## src/rtl/plic_pkg.sv

```systemverilog
// PLIC register map constants and claim-agent state encoding.
package plic_pkg;

  localparam logic [31:0] PLIC_CLAIM_OFFSET  = 32'h0020_0004;
  localparam logic [31:0] PLIC_THRES_OFFSET  = 32'h0020_0000;
  localparam logic [31:0] PLIC_ENABLE_OFFSET = 32'h0000_2000;
  localparam logic [31:0] PLIC_PRI_BASE      = 32'h4;

  typedef enum logic [2:0] {
    IDLE,
    CLAIM_REQ,
    CLAIM_RSP,
    DISPATCH,
    WAIT_DONE,
    COMPLETE_REQ,
    COOLDOWN
  } plic_agent_state_e;

  // Claim/complete register address for a PLIC instance at base.
  function automatic logic [31:0] plic_claim_addr(input logic [31:0] base);
    return base + PLIC_CLAIM_OFFSET;
  endfunction

endpackage

```

## src/rtl/sat_counter.sv

```systemverilog
// Saturating up-counter: sticks at all-ones instead of wrapping.
module sat_counter #(
  parameter int W = 16
) (
  input  logic         clk_i,
  input  logic         rstn_i,
  input  logic         inc_i,
  output logic [W-1:0] cnt_o
);

  localparam logic [W-1:0] One = W'(1);

  // Increment on request unless already at the ceiling.
  always_ff @(posedge clk_i or negedge rstn_i) begin
    if (!rstn_i)                   cnt_o <= '0;
    else if (inc_i && cnt_o != '1) cnt_o <= cnt_o + One;
  end

endmodule

```

## src/rtl/plic_claim_agent.sv

```systemverilog
// Hardware claim/complete initiator: claims an ID from the PLIC on
// notification, hands it to a consumer, and writes it back on done.
module plic_claim_agent
  import plic_pkg::*;
#(
  parameter logic [31:0] BaseAddr       = 32'h0C00_0000,
  parameter int          IntrIdW        = 6,
  parameter int          CooldownCycles = 3
) (
  input  logic               clk_i,
  input  logic               rstn_i,
  input  logic               enable_i,
  input  logic               irq_external_i,
  output logic               reg_en_o,
  output logic               reg_we_o,
  output logic [31:0]        reg_addr_o,
  output logic [31:0]        reg_wdata_o,
  input  logic [31:0]        reg_rdata_i,
  input  logic               reg_ready_i,
  output logic               irq_valid_o,
  output logic [IntrIdW-1:0] irq_id_o,
  input  logic               irq_ready_i,
  input  logic               done_valid_i,
  input  logic [IntrIdW-1:0] done_id_i,
  output logic               busy_o,
  output logic [15:0]        claim_cnt_o,
  output logic [15:0]        spurious_cnt_o,
  output logic               err_mismatch_o
);

  localparam logic [31:0] ClaimAddr = plic_claim_addr(BaseAddr);
  localparam logic [3:0]  CoolLast  = 4'(CooldownCycles - 1);

  plic_agent_state_e  state_q, state_d;
  logic [IntrIdW-1:0] id_q;
  logic [3:0]         cool_q;
  logic               err_q;
  logic [IntrIdW-1:0] rsp_id;
  logic               rdata_unused;

  // Only the low ID bits of the claim read are meaningful.
  assign rsp_id       = reg_rdata_i[IntrIdW-1:0];
  assign rdata_unused = ^reg_rdata_i[31:IntrIdW];

  // State register; async reset abandons any in-flight service.
  always_ff @(posedge clk_i or negedge rstn_i) begin
    if (!rstn_i) state_q <= IDLE;
    else         state_q <= state_d;
  end

  // Next-state logic; enable_i only gates leaving IDLE.
  always_comb begin
    state_d = state_q;
    unique case (state_q)
      IDLE:         if (enable_i && irq_external_i) state_d = CLAIM_REQ;
      CLAIM_REQ:    if (reg_ready_i)                state_d = CLAIM_RSP;
      CLAIM_RSP:    state_d = (rsp_id == '0) ? COOLDOWN : DISPATCH;
      DISPATCH:     if (irq_ready_i)                state_d = WAIT_DONE;
      WAIT_DONE:    if (done_valid_i)               state_d = COMPLETE_REQ;
      COMPLETE_REQ: if (reg_ready_i)                state_d = COOLDOWN;
      COOLDOWN:     if (cool_q == CoolLast)         state_d = IDLE;
      default:      state_d = IDLE;
    endcase
  end

  // Latch the claimed ID; it drives both dispatch and completion data.
  always_ff @(posedge clk_i or negedge rstn_i) begin
    if (!rstn_i)                                  id_q <= '0;
    else if (state_q == CLAIM_RSP && rsp_id != '0) id_q <= rsp_id;
  end

  // Cooldown timer restarts from zero on every entry to COOLDOWN.
  always_ff @(posedge clk_i or negedge rstn_i) begin
    if (!rstn_i)                  cool_q <= '0;
    else if (state_q == COOLDOWN) cool_q <= cool_q + 4'd1;
    else                          cool_q <= '0;
  end

  // Sticky flag when the consumer completes an ID other than the one held.
  always_ff @(posedge clk_i or negedge rstn_i) begin
    if (!rstn_i) err_q <= 1'b0;
    else if (state_q == WAIT_DONE && done_valid_i && done_id_i != id_q) err_q <= 1'b1;
  end

  sat_counter #(.W(16)) u_claim_cnt (
    .clk_i  (clk_i),
    .rstn_i (rstn_i),
    .inc_i  (state_q == CLAIM_RSP && rsp_id != '0),
    .cnt_o  (claim_cnt_o)
  );

  sat_counter #(.W(16)) u_spurious_cnt (
    .clk_i  (clk_i),
    .rstn_i (rstn_i),
    .inc_i  (state_q == CLAIM_RSP && rsp_id == '0),
    .cnt_o  (spurious_cnt_o)
  );

  // Outputs are decoded from the state register, so the bus request is
  // naturally held stable while reg_ready_i is low.
  assign reg_en_o       = (state_q == CLAIM_REQ) || (state_q == COMPLETE_REQ);
  assign reg_we_o       = (state_q == COMPLETE_REQ);
  assign reg_addr_o     = reg_en_o ? ClaimAddr : 32'h0;
  assign reg_wdata_o    = reg_we_o ? 32'(id_q) : 32'h0;
  assign irq_valid_o    = (state_q == DISPATCH);
  assign irq_id_o       = id_q;
  assign busy_o         = (state_q != IDLE);
  assign err_mismatch_o = err_q;

endmodule
```

## config.mk

```make
export PLATFORM = ihp-sg13g2
export DESIGN_NAME = plic_claim_agent
export DESIGN_NICKNAME = d
export VERILOG_FILES = /design/src/rtl/plic_pkg.sv /design/src/rtl/sat_counter.sv /design/src/rtl/plic_claim_agent.sv
export SDC_FILE = /design/constraint.sdc
export NUM_CORES = 1
export LEC_CHECK = 0
export BUFFER_PORTS_ARGS = -buffer_cell sg13g2_buf_2
export CAP_MARGIN = 20
export CELL_PAD_IN_SITES_DETAIL_PLACEMENT = 1
export CELL_PAD_IN_SITES_GLOBAL_PLACEMENT = 2
export CORE_AREA = 25 25 149 152
export CTS_CLUSTER_DIAMETER = 100
export CTS_CLUSTER_SIZE = 5
export DETAILED_ROUTE_END_ITERATION = 6
export DIE_AREA = 0 0 174 177
export PLACE_DENSITY_LB_ADDON = 0.1
export SYNTH_ARGS = -nofsm -noshare
export SYNTH_HDL_FRONTEND = slang
export SYNTH_SLANG_ARGS = --single-unit
```

## constraint.sdc

```tcl
create_clock -name clk_i -period 4.41 [get_ports clk_i]
set_clock_uncertainty 0.2 [all_clocks]
set_input_delay 0.6615 -clock clk_i [delete_from_list [all_inputs] [get_ports clk_i]]
set_output_delay 0.6615 -clock clk_i [all_outputs]
set_load 0.01 [all_outputs]
```

==> impl_results.md, run 1 <==
- Area of the multi-input gates: between 0.0015 and 0.002 mm2
- Power Dens Cells: 218 mW/mm2
- Cell area after synthesis: roughly 0.0045 mm2
- Cell Rows: 33
- Max Cap Viol: 0
- Slew of the pin with the lowest slew margin: 0.416 ns
- Clock tree buffer depth: 2
- Die Height: 177 um
- Syn Area/Cell: 16.7 um2
- Yosys warning count: 1
- Die width: 174 um
- DR WL/cell: slightly above 30 um
- DRC: 0
- Drt first pass iters: 4
- Post-DRT Antenna Nets: 0
- Sequential-to-total area share from yosys stat: 0.500
- Post-synth top flop: dfrbpq_1
- Pins over their fanout limit: 0
- CTS tree: built
- I/O Buffers: 71
- Fin. max-slew vios: 0
- Comb pwr share: 0.236
- Most common cell in the netlist: buf_1
- First-pass GRT wire length: 16000 um
- TNS Setup: 0 ns
- Hold path depth: 1
- Worst-Skew Late Latency: 0.23 ns
- Hold-fix buffers, CTS: 0
- Setup crit start kind: flop
- # diodes: 0
- Postcts setup bufs: 0
- Final net count: approximately 400
- Core area: 0.0154 mm2
- Vias/cell: 5.16
- Post-synth top cells: 60 x buf_1, 46 x dfrbpq_1, 20 x xnor2_1
- Starting Density: 0.293
- Switching part of the total: 0.249
- Highest clock rate: 491 MHz
- Via count: around 1800
- Clock transition at the registers of the reported paths: around 0.050 ns
- Gate Count Post-Synth: 270
- Slew headroom: 0.834
- RSZ-0062 raised after global routing: no
- GRT overflow: 0
- Hpwl dp: a little over 9000 um
- Crit. End Element: output pin
- Fraction of layout cells with a size suffix above 1: 0.257
- Synth top area cells: dfrbpq_1 50%, buf_1 9.7%, xnor2_1 6.4%
- IO Count: 152
- H-tree levels: 3
- Leak: a little over 600 nW
- Top-area cell type share of the netlist area: 0.500
- # Taps: 0
- GRT Total Usage: 0.0479
- Clk pwr share: 0.148
- Net switching power: 0.000288 W
- Hold Crit Start: err_mismatch_o$_DFFE_PN0P_
- Synth Register Bits: 46
- RD Place Congestion: 0.545
- Cell-internal power: a little under 0.0009 W
- Final hold violations: 0
- Register-to-register setup slack: 2.74 ns
- Status: complete, no violations
- Power Total: 0.00116 W
- Vias in the first global route: 2056
- TritonCTS Buffers: 9
- Largest net degree at the start of global routing: 9
- Post-CTS resize count: 0
- Minimum clock period: between 2 and 2.5 ns
- Reg area: roughly 0.0023 mm2
- WHS Endpoint: err_mismatch_o$_DFFE_PN0P_
- Post-synth top area cell: dfrbpq_1
- Critical Path RT: 3.55 ns
- Crit Reg-Reg Startpoint: state_q[1]$_DFFE_PN0P_
- Clock tree sinks: 46
- WP data arrival: 1.17 ns
- Part of the power in registers: 0.616
- Hold Path Class: flop to flop
- Routed WL: 11000 um
- Root buf cell: buf_4
- Fill count: 1140
- Synth unique cells: 29
- R2r endpoint: u_spurious_cnt.cnt_o[13]$_DFFE_PN0P_
- Period utilization: 0.462
- Area grow syn2layout: 17.8%
- CP Max Fanout: 7
- FF-to-FF path depth: 5
- Max VDD drop: about 2.5 mV
- DIE AREA: 0.0308 mm2
- Final setup viols: 0
- Initial antenna violation count: 0
- Initial DRC Count: 77
- Critical path type: flop to output pin
[how the worst max path moves through the flow]
stage,startpoint,to,slack [ns],cells past startpoint
after floorplan,reg_rdata_i[2],u_spurious_cnt.cnt_o[13]$_DFFE_PN0P_,2.56,5
after global placement,reg_rdata_i[2],u_spurious_cnt.cnt_o[13]$_DFFE_PN0P_,2.24,6
after detailed placement,reg_rdata_i[2],u_spurious_cnt.cnt_o[13]$_DFFE_PN0P_,2.23,6
after CTS,state_q[0]$_DFFE_PN0P_,reg_wdata_o[2],2.35,5
after global routing,state_q[0]$_DFFE_PN0P_,reg_wdata_o[1],2.22,5
final,state_q[0]$_DFFE_PN0P_,reg_wdata_o[0],2.37,5
[layout by cell type, fill, tap and decap left out, types with 5 or more instances in the layout]
cell,count
a21oi_1,9
buf_2,71
buf_4,9
nand2_1,18
buf_1,9
nand3_1,15
nand2b_1,5
nor4_1,5
nand4_1,11
xnor2_1,20
dfrbpq_1,46
and2_1,13
xor2_1,10
nor2_1,11
tielo,54
mux2_1,10
inv_1,10
[logic make-up after synthesis]
logic type,after synthesis,synth area share
AOI/OAI and AO/OA,16,0.0354
xor gates and xnor gates,30,0.0967
buffers and inverters,68,0.106
DFF,46,0.500
muxes,11,0.0447
other,1,0.00161
and+or+nand+nor,98,0.215
[cell type report]
| cell class | count | share of cell area |
|---|---|---|
| sequential | 46 | 0.425 |
| multi-input combinational | 155 | 0.333 |
| timing repair buffer | 80 | 0.134 |
| tie | 54 | 0.0739 |
| clock buffer | 9 | 0.0246 |
| inverter | 8 | 0.00821 |
| clock inverter | 2 | 0.00205 |
[power by group through the flow]
stage	sequential, W	clock, W	combinational [W]
6_report	0.000713	0.000171	0.000273
5_1_grt	0.000723	0.000195	0.000307
4_1_cts	0.000714	0.000179	0.000279
3_5_place_dp	0.000721	0	0.000278
3_3_place_gp	0.000721	0	0.000277
2_1_floorplan	0.000719	0	0.000165
[sequential cells by signal, indices dropped and copies added, names as in the netlist]
signal,flops
u_spurious_cnt.cnt_o,16
irq_id_o,6
err_mismatch_o,1
state_q,3
cool_q,4
u_claim_cnt.cnt_o,16
[metal layers]
| layer | track usage | routed length (um) | share of wire | vias to the layer above |
|---|---|---|---|---|
| Metal5 | 0 | 0 | 0 | - |
| Metal4 | 0 | 18 | 0.0016 | 0 |
| Metal3 | 0.0826 | 5470 | 0.50 | 10 |
| Metal2 | 0.112 | 5500 | 0.50 | 812 |
| Metal1 | - | - | - | 1003 |
[worst max-delay path, cell delays in order, from the launching register on]
cell	delay, ns
dfrbpq_1	0.22
inv_1	0.09
nor2_1	0.21
and2_1	0.22
and2_1	0.12
buf_2	0.08
[stage by stage]
step	util	instances	worst slack (ns)	instance area [um2]	hold WS, ns
floorplan	-	323	2.56	4890	0.0790
global placement	0.336	343	2.24	5160	0.0758
detailed placement	0.336	343	2.23	5160	0.0811
CTS	0.345	354	2.35	5310	0.0956
global route	0.345	354	2.22	5310	0.115
finish	0.345	354	2.37	5310	0.0874
(Power assumes the default switching activity.)
==> inputs of run 2 (changes only) <==
Settings changed: CORE_AREA 25 25 149 152 to 25 25 161 164, DIE_AREA 0 0 174 177 to 0 0 186 189.
Clock period 4.41 ns to 1.85 ns, I/O delays scaled along.
==> impl_results.md, run 2 (same netlist as run 1, synthesis figures left out) <==
- CP Buf/Inv Count: 2 (unchanged)
- Max VDD drop: 4.44 mV (+79%)
- DIE AREA: 0.0352 mm2 (+14%)
- Clock tree sinks: 46 (unchanged)
- WP data arrival: 1.12 ns (-0.05 ns)
- Fraction of layout cells with a size suffix above 1: 0.259 (+0.00199)
- Final core occ: 0.290 (-0.0545)
- Cell Rows: 36 (+9.1%)
- Period utilization: 0.862
- TritonCTS Buffers: 9 (unchanged)
- DR WL/cell: 31.2 um (+0.61%)
- First-pass GRT wire length: 16500 um (+3.2%)
- Routed WL: 11200 um (+2.0%)
- Die Height: 189 um (+6.8%)
- Root buf cell: buf_4
- Initial antenna violation count: 0 (unchanged)
- RSZ-0062 raised after global routing: no
- GRT overflow: 0 (unchanged)
- Initial DRC Count: 68 (-12%)
- Crit path max-delay family: simple AND/OR/NAND/NOR gates
- Slew of the pin with the lowest slew margin: 0.327 ns (-0.0888 ns)
- Max Cap Viol: 0 (unchanged)
- Clock transition at the registers of the reported paths: 0.05 ns (about the same)
- Status: complete, no violations
- # diodes: 0 (unchanged)
- Critical path type: flop to output pin
- Via count: 1833 (+0.44%)
- Setup crit start kind: flop
- DRC: 0 (unchanged)
- Crit. End Element: output pin
- Largest net degree at the start of global routing: 9 (unchanged)
- Most common cell after layout, fill and taps aside: buf_2
- Leak: 806 nW (+31%)
- Placed inst area: 0.00520 mm2 (+0.74%)
- Hpwl dp: 9480 um (+3.1%)
- GRT Total Usage: 0.0435 (-0.00442)
- Vias in the first global route: 2156 (+4.9%)
- CTS tree: built
- CP Max Fanout: 7 (unchanged)
- Drt first pass iters: 4 (unchanged)
- Most frequent cells in the layout: 72 x buf_2, 54 x tielo, 46 x dfrbpq_1, 20 x xnor2_1, 18 x nand2_1
- Power Dens Cells: 520 mW/mm2 (+140%)
- Fill count: 1374 (+21%)
- Slew headroom: 0.870 (+0.0354)
- TNS Setup: 0 ns (unchanged)
- Final hold violations: 0 (unchanged)
- Final net count: 404 (+1.3%)
- Fin. max-slew vios: 0 (unchanged)
- Starting Density: 0.245 (-0.0482)
- Slowest-stage cell, CP: dfrbpq_1
- Pins over their fanout limit: 0 (unchanged)
- Area grow syn2layout: 18.7%
- Design area: 0.00535 mm2 (+0.79%)
- CP dominant cell by count: and2_1
- # Taps: 0 (unchanged)
- RD Place Congestion: 0.570 (+4.6%)
- Core area: 0.0184 mm2 (+20%)
- Final setup viols: 0 (unchanged)
- Clock tree buffer depth: 2 (unchanged)
- Hold Path Class: input port to flop
- Critical path cell sequence: inv_1 -> nor2_2 -> and2_1 -> and2_1 -> buf_2
- Reg area: 0.00225 mm2 (unchanged)
- IO Count: 152 (unchanged)
- Minimum clock period: 1.60 ns
- Post-DRT Antenna Nets: 0 (unchanged)
- Die width: 186 um (+6.9%)
- Vias/cell: 5.11 (-0.96%)
- Worst path max stage delay: 0.23 ns (about the same)
- H-tree levels: 3 (unchanged)
- Highest clock rate: roughly 630 MHz
- Critical Path RT: 1.37 ns (-2.18 ns)
- Worst-Skew Late Latency: 0.24 ns (about the same)
- Hold-fix buffers, CTS: 0 (unchanged)
- I/O Buffers: 71 (unchanged)
- Area of the multi-input gates: 0.00177 mm2 (+0.21%)
run 2: changes by cell type in the layout (fill, tap and decap cells not counted):
cell,previous run,this run
buf_1,9,13
nor2_2,0,1
buf_2,71,72
nor2_1,11,10
run 2: per-layer routing:
metal / wire (um) / track usage
Metal5: 0 / 0
Metal4: 11 / 0
Metal3: 5900 / 0.0801
Metal2: 5310 / 0.0946
run 2: path summary, 6_finish.rpt:
kind | from | endpoint | slack (ns) | cells after the start
max in group asynchronous | rstn_i | state_q[1]$_DFFE_PN0P_ | 0.91 | 3
worst max-delay path | state_q[0]$_DFFE_PN0P_ | reg_wdata_o[1] | 0.25 | 5
worst min register to register | err_mismatch_o$_DFFE_PN0P_ | err_mismatch_o$_DFFE_PN0P_ | 0.09 | 1
worst max register to register | u_claim_cnt.cnt_o[3]$_DFFE_PN0P_ | u_claim_cnt.cnt_o[10]$_DFFE_PN0P_ | 0.30 | 5
min in group asynchronous | rstn_i | u_claim_cnt.cnt_o[9]$_DFFE_PN0P_ | 0.09 | 1
worst min-delay path | reg_rdata_i[5] | irq_id_o[5]$_DFFE_PN0P_ | 0.04 | 2
run 2: where the power goes:
part / switching [W] / internal [W]
clock: 0.000231 / 0.000182
combinational: 0.000352 / 0.000322
sequential: 0.000122 / 0.00157
run 2: final cells by class:
cell class / instances / area share
Sequential cell: 46 / 0.421
Multi-Input combinational cell: 155 / 0.331
Timing Repair Buffer: 85 / 0.140
Tie cell: 54 / 0.0733
Clock buffer: 9 / 0.0244
Inverter: 8 / 0.00814
Clock inverter: 2 / 0.00204
run 2: worst reg2reg max path, delay by kind of cell, from the launching register on:
family	cells	stage delay [ns]
xor gates and xnor gates	1	0.11
DFF	1	0.25
and+or+nand+nor	4	0.88
run 2: timing repair:
action                                  CTS  global route
endpoints found under the setup margin    0             6
setup buffers                             0             0
gates resized for setup                   0             1
run 2: metrics by stage:
step	setup slack [ns]	hold WS, ns	instances	total power (W)
after floorplan	0.387	0.0790	323	0.00211
after detailed placement	0.184	0.0846	348	0.00240
after CTS	0.111	0.0238	359	0.00282
after global routing	0.0940	0.00529	359	0.00295
final	0.255	0.0388	359	0.00278
after global placement	0.175	0.0816	348	0.00240
==> inputs of run 3 (changes only) <==
==> constraint.sdc (replaced) <==
create_clock -name clk_i -period 1.4 [get_ports clk_i]
set_clock_uncertainty 0.2 [all_clocks]
set_input_delay 0.28 -clock clk_i [delete_from_list [all_inputs] [get_ports clk_i]]
set_output_delay 0.28 -clock clk_i [all_outputs]
set_load 0.01 [all_outputs]
==> impl_results.md, run 3 (same netlist as run 1, synthesis figures left out) <==
- Fraction of layout cells with a size suffix above 1: 0.302 (+0.0431)
- Clk pwr share: 0.137 (-0.012)
- Area grow syn2layout: 34.9%
- Most common cell after layout, fill and taps aside: buf_2
- DRC: 0 (unchanged)
- Post-Place Worst Slack: -0.145 ns (-0.330 ns)
- Hold Crit Start: done_valid_i
- Metal4 Use GR: 0 (unchanged)
- Most frequent cells in the layout: 79 x buf_2, 62 x buf_1, 54 x tielo, 40 x dfrbpq_1, 20 x xnor2_1
- Die width: 186 um (unchanged)
- Leak: 760 nW (-5.7%)
- Fin cells: 427 (+19%)
- Part of the power in registers: 0.561 (-0.048)
- DR WL/cell: 27.9 um (-11%)
- TNS Setup: 0 ns (unchanged)
- Hold path depth: 3 (+1)
- Grt peak-use layer: Metal2
- Critical path type: flop to output pin
- CTS tree: built
- CP Max Fanout: 7 (unchanged)
- Period utilization: 0.995
- H-tree levels: 3 (unchanged)
- Routed WL: 11900 um (+6.3%)
- Core area: 0.0184 mm2 (unchanged)
- I/O Buffers: 71 (unchanged)
- Minimum clock period: 1.39 ns
- Crit Reg-Reg Startpoint: state_q[0]$_DFFE_PN0P_
- # Taps: 0 (unchanged)
- Cell-internal power: 0.00294 W (+42%)
- Clock tree buffer depth: 2 (unchanged)
- Post-DRT Antenna Nets: 0 (unchanged)
- Highest clock rate: a little over 700 MHz
- Max VDD drop: 4.79 mV (+7.8%)
- # placed instances: 398 (+14%)
- Max Cap Viol: 0 (unchanged)
- Power Dens Cells: 648 mW/mm2 (+25%)
- GRT overflow: 0 (unchanged)
- Status: complete, no violations
- Clock transition at the registers of the reported paths: 0.05 ns (about the same)
- Fin. max-slew vios: 0 (unchanged)
- Metal3 Use GR: 0.0812 (+0.00110)
- # diodes: 0 (unchanged)
- Largest net degree at the start of global routing: 9 (unchanged)
- Power Total: 0.00394 W (+42%)
- Final net count: 472 (+17%)
- TritonCTS Buffers: 9 (unchanged)
- Fin Hold WS: 0.0472 ns (+0.00841 ns)
- RSZ-0062 raised after global routing: yes
- Drt first pass iters: 4 (unchanged)
- Slew of the pin with the lowest slew margin: 0.242 ns (-0.0850 ns)
- Initial DRC Count: 85 (+25%)
- Root buf cell: buf_4
- Crit path from: state_q[1]$_DFFE_PN0P_
- GRT Total Usage: 0.0451 (+0.00168)
- Cell Rows: 36 (unchanged)
- Switching part of the total: 0.254 (+0.000673)
- Initial antenna violation count: 0 (unchanged)
- Setup crit start kind: flop
- Final setup viols: 0 (unchanged)
- DIE AREA: 0.0352 mm2 (unchanged)
- Comb pwr share: 0.303 (+0.061)
- Via count: 2055 (+12%)
- Worst-Skew Late Latency: 0.23 ns (about the same)
- Pins over their fanout limit: 0 (unchanged)
- Final hold violations: 0 (unchanged)
- Vias/cell: 4.81 (-5.7%)
- Hpwl dp: 9960 um (+5.0%)
- Net switching power: 0.00100 W (+42%)
- IO Count: 152 (unchanged)
- Worst Slack Setup Final: 0.00710 ns (-0.248 ns)
- First-pass GRT wire length: 17400 um (+5.3%)
- Metal2 usage: 0.101 (+0.00616)
- FF-to-FF path depth: 7 (+2)
- Starting Density: 0.245 (unchanged)
- Die Height: 189 um (unchanged)
- Clock tree sinks: 46 (unchanged)
- RD Place Congestion: 0.568 (-0.26%)
- Critical Path RT: 0.92 ns (-0.45 ns)
- Hold-fix buffers, CTS: 0 (unchanged)
- Crit. End Element: output pin
- Hold Path Class: input port to flop
- Vias in the first global route: 2378 (+10%)
- Slew headroom: 0.904 (+0.0339)
- WP data arrival: 0.91 ns (-0.21 ns)
[run 3: changes by cell type in the layout (fill, tap and decap cells not counted), moves of 5 or more]
cell      before  now
dfrbpq_1      46   40
buf_2         72   79
buf_8          0    7
buf_4          9   14
buf_1         13   62
dfrbpq_2       0    6
[run 3: layout make-up]
class | instances | area [um2]
Tie cell | 54 | 392
Timing Repair Buffer | 153 | 1400
Clock inverter | 2 | 10.9
Clock buffer | 9 | 131
Multi-Input combinational cell | 155 | 1820
Fill cell | 1374 | 12300
Sequential cell | 46 | 2260
Inverter | 8 | 50.8
[run 3: path summary, 6_finish.rpt]
check | to | slack [ns]
worst max-delay path | reg_wdata_o[2] | 0.007
worst min-delay path | err_mismatch_o$_DFFE_PN0P_ | 0.05
worst max register to register | u_claim_cnt.cnt_o[14]$_DFFE_PN0P_ | 0.04
worst min register to register | err_mismatch_o$_DFFE_PN0P_ | 0.09
max in group asynchronous | err_mismatch_o$_DFFE_PN0P_ | 0.62
min in group asynchronous | u_claim_cnt.cnt_o[10]$_DFFE_PN0P_ | 0.11
[run 3: timing repair]
| action | in CTS | in global routing |
|---|---|---|
| pin swaps | 3 | 20 |
| setup endpoints to repair | 17 | 37 |
| setup buffers | 3 | 17 |
| hold endpoints to repair | 0 | 0 |
| gates cloned | 0 | 0 |
| gates resized for setup | 11 | 18 |
[run 3: worst max-delay path: stages, from the launching register on]
cell	delay [ns]
dfrbpq_2	0.20
buf_8	0.07
nor2_2	0.07
and2_2	0.15
and2_1	0.11
buf_2	0.08
[run 3: power groups by stage]
stage          Combinational (W)  Clock, W  Sequential (W)
2_1_floorplan           0.000521         0         0.00226
3_3_place_gp             0.00103         0         0.00222
3_5_place_dp             0.00105         0         0.00222
4_1_cts                  0.00110  0.000572         0.00221
5_1_grt                  0.00132  0.000623         0.00223
6_report                 0.00119  0.000538         0.00221
[run 3: per-stage QoR]
stage,area [um2],util
floorplan,4890,-
global placement,5660,0.307
detailed placement,5660,0.307
CTS,5860,0.318
global route,6080,0.330
finish,6080,0.330
[run 3: per-layer routing]
layer | up-vias | wire length, um
Metal1 | 1151 | -
Metal2 | 900 | 5950
Metal3 | 4 | 5960
Metal4 | 0 | 7
Metal5 | - | 0
